$ cat config.mk
export PLATFORM = asap7
export DESIGN_NAME = adaptive_filter_stream_pair
export DESIGN_NICKNAME = d
export VERILOG_FILES = /design/src/rtl/adaptive_filter_stream_pair.sv
export SDC_FILE = /design/constraint.sdc
export NUM_CORES = 2
export LEC_CHECK = 0
export BUFFER_PORTS_ARGS = -buffer_cell BUFx2_ASAP7_75t_R
export CORE_ASPECT_RATIO = 1.4
export CORE_MARGIN = 1.2
export CORE_UTILIZATION = 50
export CORNER = BC
export CTS_CLUSTER_DIAMETER = 30
export CTS_CLUSTER_SIZE = 14
export DETAILED_ROUTE_END_ITERATION = 7
export MAX_ROUTING_LAYER = M5
export PLACE_DENSITY_LB_ADDON = 0.3
export SETUP_SLACK_MARGIN = 50.0
export SYNTH_ARGS = -nofsm -noshare
export SYNTH_HDL_FRONTEND = slang
export SYNTH_SLANG_ARGS = --single-unit
export TNS_END_PERCENT = 20
$ cat constraint.sdc
# times in ps, capacitances in fF
create_clock -name ap_clk -period 495 [get_ports ap_clk]
set_input_delay 99 -clock ap_clk [delete_from_list [all_inputs] [get_ports ap_clk]]
set_output_delay 99 -clock ap_clk [all_outputs]
set_load 5 [all_outputs]
$ cat src/rtl/adaptive_filter_stream_pair.sv
// adaptive_filter_stream_pair
//   Front end for the LMS/NLMS core. Buffers the main and aux sample streams
//   in two independent FIFOs and hands them to the core only as aligned pairs.
//   Packet boundaries on both outputs follow the main stream. A main/aux
//   tlast disagreement is counted and repaired: an early aux boundary is
//   ignored, and an early main boundary makes the block discard aux beats up
//   to and including the next aux tlast (DRAIN_AUX).
//
// Ports
//   ap_clk, ap_rst_n        clock, asynchronous active-low reset
//   main_in_*, aux_in_*     AXI-Stream sinks (TDATA/TVALID/TREADY/TLAST)
//   main_out_*, aux_out_*   AXI-Stream sources towards the core
//   clear_count             synchronous clear of mismatch_count
//   mismatch_count          saturating count of tlast mismatches
//   draining                high while the FSM is in DRAIN_AUX
//
// Handshake semantics (all stream ports): a beat transfers on a rising edge
// where TVALID and TREADY are both high. TVALID never depends on TREADY, and
// once asserted the source holds TVALID and its payload until the transfer.

module adaptive_filter_stream_pair_fifo #(
    parameter int W  = 33,
    parameter int AW = 5
) (
    input  logic         clk,
    input  logic         rst_n,
    input  logic [W-1:0] wr_data,
    input  logic         wr_valid,
    output logic         wr_ready,
    output logic [W-1:0] rd_data,
    input  logic         rd_en,
    output logic         not_empty
);
    localparam int DEPTH = 1 << AW;
    localparam logic [AW:0] FULL_COUNT = (AW + 1)'(DEPTH);

    logic [W-1:0]  mem [DEPTH];
    logic [AW-1:0] wr_ptr;
    logic [AW-1:0] rd_ptr;
    logic [AW:0]   count;
    logic [AW:0]   count_next;
    logic          ready_q;
    logic          do_wr;
    logic          do_rd;

    // Ready comes from a register only; it is 0 while in reset and afterwards
    // reflects "not full" as computed for the count that is being stored.
    assign wr_ready  = ready_q;
    assign not_empty = (count != '0);
    assign rd_data   = mem[rd_ptr];
    assign do_wr     = wr_valid & ready_q;
    assign do_rd     = rd_en & not_empty;

    always_comb begin
        count_next = count;
        if (do_wr && !do_rd) begin
            count_next = count + 1'b1;
        end else if (do_rd && !do_wr) begin
            count_next = count - 1'b1;
        end
    end

    always_ff @(posedge clk or negedge rst_n) begin
        if (!rst_n) begin
            wr_ptr  <= '0;
            rd_ptr  <= '0;
            count   <= '0;
            ready_q <= 1'b0;
        end else begin
            if (do_wr) wr_ptr <= wr_ptr + 1'b1;
            if (do_rd) rd_ptr <= rd_ptr + 1'b1;
            count   <= count_next;
            ready_q <= (count_next != FULL_COUNT);
        end
    end

    // Storage needs no reset: the pointers define what is valid.
    always_ff @(posedge clk) begin
        if (do_wr) mem[wr_ptr] <= wr_data;
    end
endmodule

module adaptive_filter_stream_pair #(
    parameter int DATA_W  = 32,
    parameter int FIFO_AW = 5,
    parameter int CNT_W   = 16
) (
    input  logic              ap_clk,
    input  logic              ap_rst_n,
    input  logic [DATA_W-1:0] main_in_TDATA,
    input  logic              main_in_TVALID,
    output logic              main_in_TREADY,
    input  logic              main_in_TLAST,
    input  logic [DATA_W-1:0] aux_in_TDATA,
    input  logic              aux_in_TVALID,
    output logic              aux_in_TREADY,
    input  logic              aux_in_TLAST,
    output logic [DATA_W-1:0] main_out_TDATA,
    output logic              main_out_TVALID,
    input  logic              main_out_TREADY,
    output logic              main_out_TLAST,
    output logic [DATA_W-1:0] aux_out_TDATA,
    output logic              aux_out_TVALID,
    input  logic              aux_out_TREADY,
    output logic              aux_out_TLAST,
    input  logic              clear_count,
    output logic [CNT_W-1:0]  mismatch_count,
    output logic              draining
);
    typedef enum logic {
        ST_PAIR      = 1'b0,
        ST_DRAIN_AUX = 1'b1
    } state_t;

    // Reset asserts asynchronously and releases on a clock edge.
    logic [1:0] rst_sync;
    logic       rst_n_int;

    always_ff @(posedge ap_clk or negedge ap_rst_n) begin
        if (!ap_rst_n) rst_sync <= 2'b00;
        else           rst_sync <= {rst_sync[0], 1'b1};
    end
    assign rst_n_int = rst_sync[1];

    logic [DATA_W:0] main_head;
    logic [DATA_W:0] aux_head;
    logic            main_ne;
    logic            aux_ne;
    logic            main_pop;
    logic            aux_pop;

    adaptive_filter_stream_pair_fifo #(.W(DATA_W + 1), .AW(FIFO_AW)) u_main_fifo (
        .clk       (ap_clk),
        .rst_n     (rst_n_int),
        .wr_data   ({main_in_TLAST, main_in_TDATA}),
        .wr_valid  (main_in_TVALID),
        .wr_ready  (main_in_TREADY),
        .rd_data   (main_head),
        .rd_en     (main_pop),
        .not_empty (main_ne)
    );

    adaptive_filter_stream_pair_fifo #(.W(DATA_W + 1), .AW(FIFO_AW)) u_aux_fifo (
        .clk       (ap_clk),
        .rst_n     (rst_n_int),
        .wr_data   ({aux_in_TLAST, aux_in_TDATA}),
        .wr_valid  (aux_in_TVALID),
        .wr_ready  (aux_in_TREADY),
        .rd_data   (aux_head),
        .rd_en     (aux_pop),
        .not_empty (aux_ne)
    );

    // Pair register. Only the main tlast is kept: both outputs carry it, and
    // the aux tlast has already been consumed by the mismatch logic at load.
    state_t            state_q;
    state_t            state_d;
    logic [DATA_W-1:0] pair_main_data;
    logic [DATA_W-1:0] pair_aux_data;
    logic              pair_tlast;
    logic              pair_valid;
    logic              main_taken;
    logic              aux_taken;
    logic              main_hs;
    logic              aux_hs;
    logic              retire;
    logic              load;
    logic              mismatch_inc;
    logic [CNT_W-1:0]  cnt_q;

    assign main_out_TVALID = pair_valid & ~main_taken;
    assign aux_out_TVALID  = pair_valid & ~aux_taken;
    assign main_out_TDATA  = pair_main_data;
    assign aux_out_TDATA   = pair_aux_data;
    assign main_out_TLAST  = pair_tlast;
    assign aux_out_TLAST   = pair_tlast;
    assign main_hs         = main_out_TVALID & main_out_TREADY;
    assign aux_hs          = aux_out_TVALID & aux_out_TREADY;
    // Retire once each side has either already transferred or transfers now.
    assign retire          = pair_valid & (main_taken | main_hs) & (aux_taken | aux_hs);
    assign draining        = (state_q == ST_DRAIN_AUX);
    assign mismatch_count  = cnt_q;

    always_ff @(posedge ap_clk or negedge rst_n_int) begin
        if (!rst_n_int) state_q <= ST_PAIR;
        else            state_q <= state_d;
    end

    always_comb begin
        state_d      = state_q;
        load         = 1'b0;
        main_pop     = 1'b0;
        aux_pop      = 1'b0;
        mismatch_inc = 1'b0;
        case (state_q)
            ST_PAIR: begin
                if (main_ne && aux_ne && (!pair_valid || retire)) begin
                    load     = 1'b1;
                    main_pop = 1'b1;
                    aux_pop  = 1'b1;
                    if (main_head[DATA_W] != aux_head[DATA_W]) mismatch_inc = 1'b1;
                    // Main packet ended before aux: drop the rest of the aux packet.
                    if (main_head[DATA_W] && !aux_head[DATA_W]) state_d = ST_DRAIN_AUX;
                end
            end
            ST_DRAIN_AUX: begin
                if (aux_ne) begin
                    aux_pop = 1'b1;
                    if (aux_head[DATA_W]) state_d = ST_PAIR;
                end
            end
            default: state_d = ST_PAIR;
        endcase
    end

    always_ff @(posedge ap_clk or negedge rst_n_int) begin
        if (!rst_n_int) begin
            pair_valid     <= 1'b0;
            main_taken     <= 1'b0;
            aux_taken      <= 1'b0;
            pair_main_data <= '0;
            pair_aux_data  <= '0;
            pair_tlast     <= 1'b0;
        end else if (load) begin
            pair_valid     <= 1'b1;
            main_taken     <= 1'b0;
            aux_taken      <= 1'b0;
            pair_main_data <= main_head[DATA_W-1:0];
            pair_aux_data  <= aux_head[DATA_W-1:0];
            pair_tlast     <= main_head[DATA_W];
        end else if (retire) begin
            pair_valid <= 1'b0;
            main_taken <= 1'b0;
            aux_taken  <= 1'b0;
        end else begin
            if (main_hs) main_taken <= 1'b1;
            if (aux_hs)  aux_taken  <= 1'b1;
        end
    end

    // Clear has priority over a same-cycle increment.
    always_ff @(posedge ap_clk or negedge rst_n_int) begin
        if (!rst_n_int) begin
            cnt_q <= '0;
        end else if (clear_count) begin
            cnt_q <= '0;
        end else if (mismatch_inc && (cnt_q != '1)) begin
            cnt_q <= cnt_q + 1'b1;
        end
    end
endmodule

== Yosys cells after proc, flatten, opt, wreduce, memory -nomap -nowiden ==
Memories as Yosys holds them, arrays and structs flattened.
Cells that the tools add are included.

* $add $sub $neg: 9
* Eq/ne operators: 4
* Mux-type cells: 30
* Bitwise logic cells: 15
* Reductions and logical operators: 21

{| class="wikitable"
|+ Operator list
! kind !! number
|-
| 16-bit 2-to-1 mux || 2
|-
| 6-bit 2-to-1 mux || 4
|-
| 1-bit 2-to-1 mux || 22
|-
| 5-bit by 1-bit adder with 5-bit output (second input constant) || 4
|-
| 16-bit by 1-bit adder with 16-bit output (second input constant) || 1
|-
| 16-bit inequality test (second input constant) || 1
|-
| 6-bit by 1-bit adder with 6-bit output (second input constant) || 2
|-
| 6-bit inequality test (second input constant) || 2
|-
| 6-bit nonzero test || 2
|-
| 6-bit by 1-bit subtractor with 6-bit output (second input constant) || 2
|-
| 1-bit bitwise AND || 10
|-
| 1-bit logical AND || 8
|-
| 1-bit logical NOT || 6
|-
| 3-bit nonzero test || 2
|-
| 1-bit one-hot mux with 2 select lines || 2
|-
| 2-bit nonzero test || 2
|-
| 1-bit inverter || 3
|-
| 1-bit OR || 2
|-
| 1-bit logical OR || 1
|-
| 1-bit inequality test || 1
|}

* Register bits after elaboration: 121
* Bits in writable memories: 2,112
* Bits of input ports: 73
* Logic and storage cells: 98
* Memories: 2

{| class="wikitable"
|+ Memories
! memory !! words !! bits a word !! rd ports !! clocked after memory_dff !! write ports !! RTL line !! source
|-
| u_aux_fifo.mem || 32 || 33 || 1 || 0 || 1 || 37 || <nowiki>logic [W-1:0] mem [DEPTH];</nowiki>
|-
| u_main_fifo.mem || 32 || 33 || 1 || 0 || 1 || 37 ||
|}

== Depth between registers and ports, before layout ==
* Depth after elaboration: 15
* Mapped depth: 12

== By module ==
From an unflattened synthesis, not the netlist that was laid out.

* Cell total of the unflattened synthesis: 12,106
* Area, all modules: 1,510.911 um^2

{| class="wikitable"
|+ Modules (own cells, without submodules)
! module !! instances !! cells an instance !! area an instance (um^2)
|-
| adaptive_filter_stream_pair_fifo (u_aux_fifo) || 1 || 5,839 || 725.399
|-
| adaptive_filter_stream_pair_fifo (u_main_fifo) || 1 || 5,847 || 725.136
|-
| adaptive_filter_stream_pair || 1 || 420 || 60.376
|}

== Least setup slack after synthesis ==
No wires, ideal clock.

* Path kind: input-to-reg
* From: input main_in_TVALID
* To: memory u_main_fifo.mem[11][15]
* Arrival: 269.0 ps
* Slack: 210.9 ps
* Stages: 8
* Buffers on the path: 3
* Cells stage by stage: NAND2x1 -> NOR2x1 -> BUFx2 -> AND3x1 -> BUFx2 -> BUFx2 -> NOR2x1 -> AO21x1

* Longest elaborated chain between the ends: 3

{| class="wikitable"
|+ RTL lines
! element !! RTL line !! source
|-
| from (decl) || 91 || <nowiki>input logic main_in_TVALID,</nowiki>
|-
| 1-bit bitwise AND || 51 || <nowiki>assign do_wr = wr_valid & ready_q;</nowiki>
|-
| 1-bit 2-to-1 mux || 79 || <nowiki>if (do_wr) mem[wr_ptr] <= wr_data;</nowiki>
|-
| 1-bit 2-to-1 mux (not written as such) || 79 ||
|-
| to (decl) || 37 ||
|}

No other way between the ends.

== Worst setup path after layout ==
* From: register u_aux_fifo.rd_ptr[0]
* To: register pair_aux_data[2], in the netlist aux_out_TDATA[2]

* Longest elaborated chain between the ends: 1

{| class="wikitable"
|+ RTL lines
! element !! RTL line !! source
|-
| from (decl) || 39 || <nowiki>logic [AW-1:0] rd_ptr;</nowiki>
|-
| from (signal assigned) || 71 || <nowiki>if (do_rd) rd_ptr <= rd_ptr + 1'b1;</nowiki>
|-
| memory read 32 x 33 bit || -- ||
|-
| to (signal assigned) || 229 || <nowiki>pair_aux_data <= aux_head[DATA_W-1:0];</nowiki>
|-
| to (decl) || 159 || <nowiki>logic [DATA_W-1:0] pair_aux_data;</nowiki>
|}

No other way between the ends.
A chain may end at the register's enable or synchronous reset.

==> qor.csv <==
stage;metric;value;unit
critical_path;slowest_delay;89;ps
drt;wl;35400;um
sta;rsz0062_at_grt;no;
sta;setup_ws;53.1;ps
power;power_density;26100;nW/um^2
yosys;synth_top_area_share;41.1;%
critical_path;required;582;ps
drt;dr_wl_m4;3670;um
placement;place.gp.congestion;0.632;
sta;final-setup-viol-count;0;
flow_run;maxCapViolCount;0;
power;peakVddDrop;0.0104;V
status;violations;slew limit;
cells_and_area;final_util;52.4;%
sta;timing.final.crit_share;89.3;%
yosys;synth_largest_area_cell;DFFHQNx1;
clock_tree;cts_tree;done;
drt;drc_errors;0;
die;core;2980;um^2
power;p_leak;952;nW
hold_path;hold_class;primary input to register;
clock_tree;cts.clk_slew.worst_paths;10;ps
critical_path;startpoint;u_aux_fifo.rd_ptr[0];
sta;setup_tns;0;ps
yosys;synthFlopType;DFFHQNx1;
sta;clock.fmax;2260;MHz
critical_path;crit_chain;BUFx6f -> BUFx6f -> OA211x2 -> OR3x1 -> AND3x1 -> OR3x1 -> AND3x1 -> AO21x1;
yosys;ys_async_sr_fraction;5.42;%
drt;vias_per_cell;8.25;
placement;dpl.hpwl;21100;um
clock_tree;cts_setup_buffers;0;
cells_and_area;nFillCells;14300;
cells_and_area;diodes;0;
drt;route.vias.total;102000;
yosys;syn_area;1500;um^2
drt;firstDrtPassIters;5;
yosys;ys.warnings.count;1;
critical_path;cp-end-kind;register;
critical_path;r2r_slack;53;ps
grt;grt_first_pass_wirelength;52000;um
critical_path;r2r-start;u_aux_fifo.rd_ptr[0];
grt;grt_usage;16.3;%
die;die_h;67.2;um
placement;pre_cts_ws;126;ps
yosys;synth-seq-cells;2233;
sta;layout_min_cycle_time;442;ps
drt;first_iter_violations;2365;
placement;port_buffers;159;
critical_path;arrival;529;ps
drt;wl_m2;12500;um
drt;wl_per_cell;2.87;um
power;power;40.8;mW
clock_tree;cts_buffer_depth;4;
cells_and_area;finalNonFillerCells;12300;
yosys;synth_cells;12100;
drt;antenna_left;0;
clock_tree;root_buffer;BUFx16f;
cells_and_area;final_nets;11800;
critical_path;critPathBufInv;2;
die;rows;239;
critical_path;path_max_fanout;102;
clock_tree;clock_latency;108;ps
die;die_w;48.7;um
sta;slew_headroom;-5.12;%
grt;grt_pass1_vias;89800;
critical_path;startpoint_type;register;
die;start_util;50.3;%
critical_path;cp_top_family;compound AO/OA/AOI/OAI gates;
hold_path;hp-start;clear_count;
cells_and_area;drive_gt1_share;16.1;%
yosys;ys_top_cells_by_area;DFFHQNx1 (41%), AO21x1 (14%), NOR2x1 (12%);
sta;tightest_slew;336;ps
die;ioPinCount;160;
sta;drv_slew;39;
die;dieArea;3270;um^2
yosys;synth_cell_type_count;33;
yosys;ys_seq_area_share;44.1;%
grt;grt_max_degree;136;
grt;overflow;0;
placement;dpl.cell_count;12100;
clock_tree;clock-sinks;2233;
drt;wl_m3;18400;um
clock_tree;cts-htree-levels;4;
status;status;finished with violations;
cells_and_area;regArea;662;um^2
cells_and_area;multi_input_area;710;um^2
sta;skew;18.2;ps
clock_tree;numCtsBuffers;185;
critical_path;cpMaxStageDelayCell;OA211x2;
sta;finalHoldViolCount;0;
yosys;syn_avg_cell_area;0.124;um^2
critical_path;path_class;register to register;
cells_and_area;area_delta_synth_final;4.17;%
==> cells in the mapped netlist, drive strengths merged, types with 5 or more instances <==
cell       instances
OA211            957
OA21              58
NOR2            2120
DFFASRHQN        121
AOI221             7
OR2                7
NAND2            931
OAI21             67
AND5               5
OR4               11
OR3              572
AND2             167
AO21            2445
AND3             298
XNOR2             27
INV             1064
AND4               7
DFFHQN          2112
BUF             1130
==> cell type report <==
class,count,share of cell area (%)
Timing Repair Buffer,393,2.39
Tap cell,598,1.12
Inverter,1064,2.99
Sequential cell,2233,42.4
Clock inverter,8,0.0877
Tie cell,122,0.342
Clock buffer,227,5.27
Multi-Input combinational cell,7700,45.4
==> power breakdown <==
| group | switching [mW] | internal, mW |
|---|---|---|
| logic | 7.96 | 9.42 |
| registers | 2.72 | 13.1 |
| clock network | 2.62 | 4.99 |
==> repair_timing <==
action,in CTS,in global routing
gates resized for setup,0,0
hold buffers,5,0
endpoints found under the hold margin,4,0
==> metal layers <==
metal | global-route usage, % | part of all wire [%] | up-vias
M7 | - | 0 | -
M6 | - | 0 | 0
M5 | 1.89 | 2.0 | 0
M4 | 2.30 | 10 | 535
M3 | 28.0 | 52 | 5880
M2 | 28.1 | 35 | 56700
M1 | - | - | 38700
==> kinds of logic after synthesis <==
group / after synthesis / share of synthesized area [%]
buffers and inverters: 2194 / 8.62
other: 1 / 0.00292
xor gates and xnor gates: 30 / 0.321
AOI/OAI and AO/OA: 3546 / 22.8
DFF: 2233 / 44.1
and+or+nand+nor: 4124 / 24.1
==> cells in the final DEF, fill, tap and decap left out, drive strengths merged, types with 2 or more instances in the layout <==
cell       Yosys  routed
XOR2           3       3
AND3         298     298
OR5            4       4
OR3          572     572
INV         1064    1071
TIEHI          1     122
BUF         1130     620
AOI21          3       3
AOI221         7       7
OR2            7       7
OAI21         67      67
NAND2        931     931
XNOR2         27      27
OR4           11      11
AOI22          4       4
DFFHQN      2112    2112
OAI22          2       2
AND2         167     167
NOR2        2120    2120
AO33           2       2
AND5           5       5
OA211        957     957
DFFASRHQN    121     121
AND4           7       7
OA21          58      58
AO21        2445    2445
==> worst reg2reg max path: stages (launching register included) <==
cell	delay (ps)
DFFASRHQNx1	59
BUFx6f	30
BUFx6f	68
OA211x2	181
OR3x1	24
AND3x1	14
OR3x1	21
AND3x1	14
AO21x1	16
==> stage by stage <==
stage,hold slack (ps),cell area (um^2)
2_1_floorplan,30.8,1500
3_3_place_gp,31.6,1480
3_5_place_dp,32.0,1480
4_1_cts,1.11,1560
5_1_grt,13.6,1560
6_report,21.3,1560
==> sequential cells by signal (all words and copies together) (netlist names) <==
register / count
u_aux_fifo.mem: 1056
u_main_fifo.mem: 1056
aux_out_TDATA: 32
main_out_TDATA: 32
mismatch_count: 16
u_aux_fifo.count: 6
u_main_fifo.count: 6
u_aux_fifo.rd_ptr: 5
u_aux_fifo.wr_ptr: 5
u_main_fifo.rd_ptr: 5
u_main_fifo.wr_ptr: 5
rst_sync: 2
aux_out_TLAST: 1
aux_taken: 1
draining: 1
main_taken: 1
pair_valid: 1
u_aux_fifo.wr_ready: 1
u_main_fifo.wr_ready: 1
==> worst paths after layout <==
kind	to	cells after the start
setup / recovery	aux_out_TDATA[2]	8
hold / removal	mismatch_count[14]	3
setup reg to reg	aux_out_TDATA[2]	8
hold reg to reg	rst_sync[1]	1
max in group asynchronous	main_out_TDATA[8]	2
min in group asynchronous	rst_sync[0]	4
Note: power is estimated with default switching activity, not from simulation.
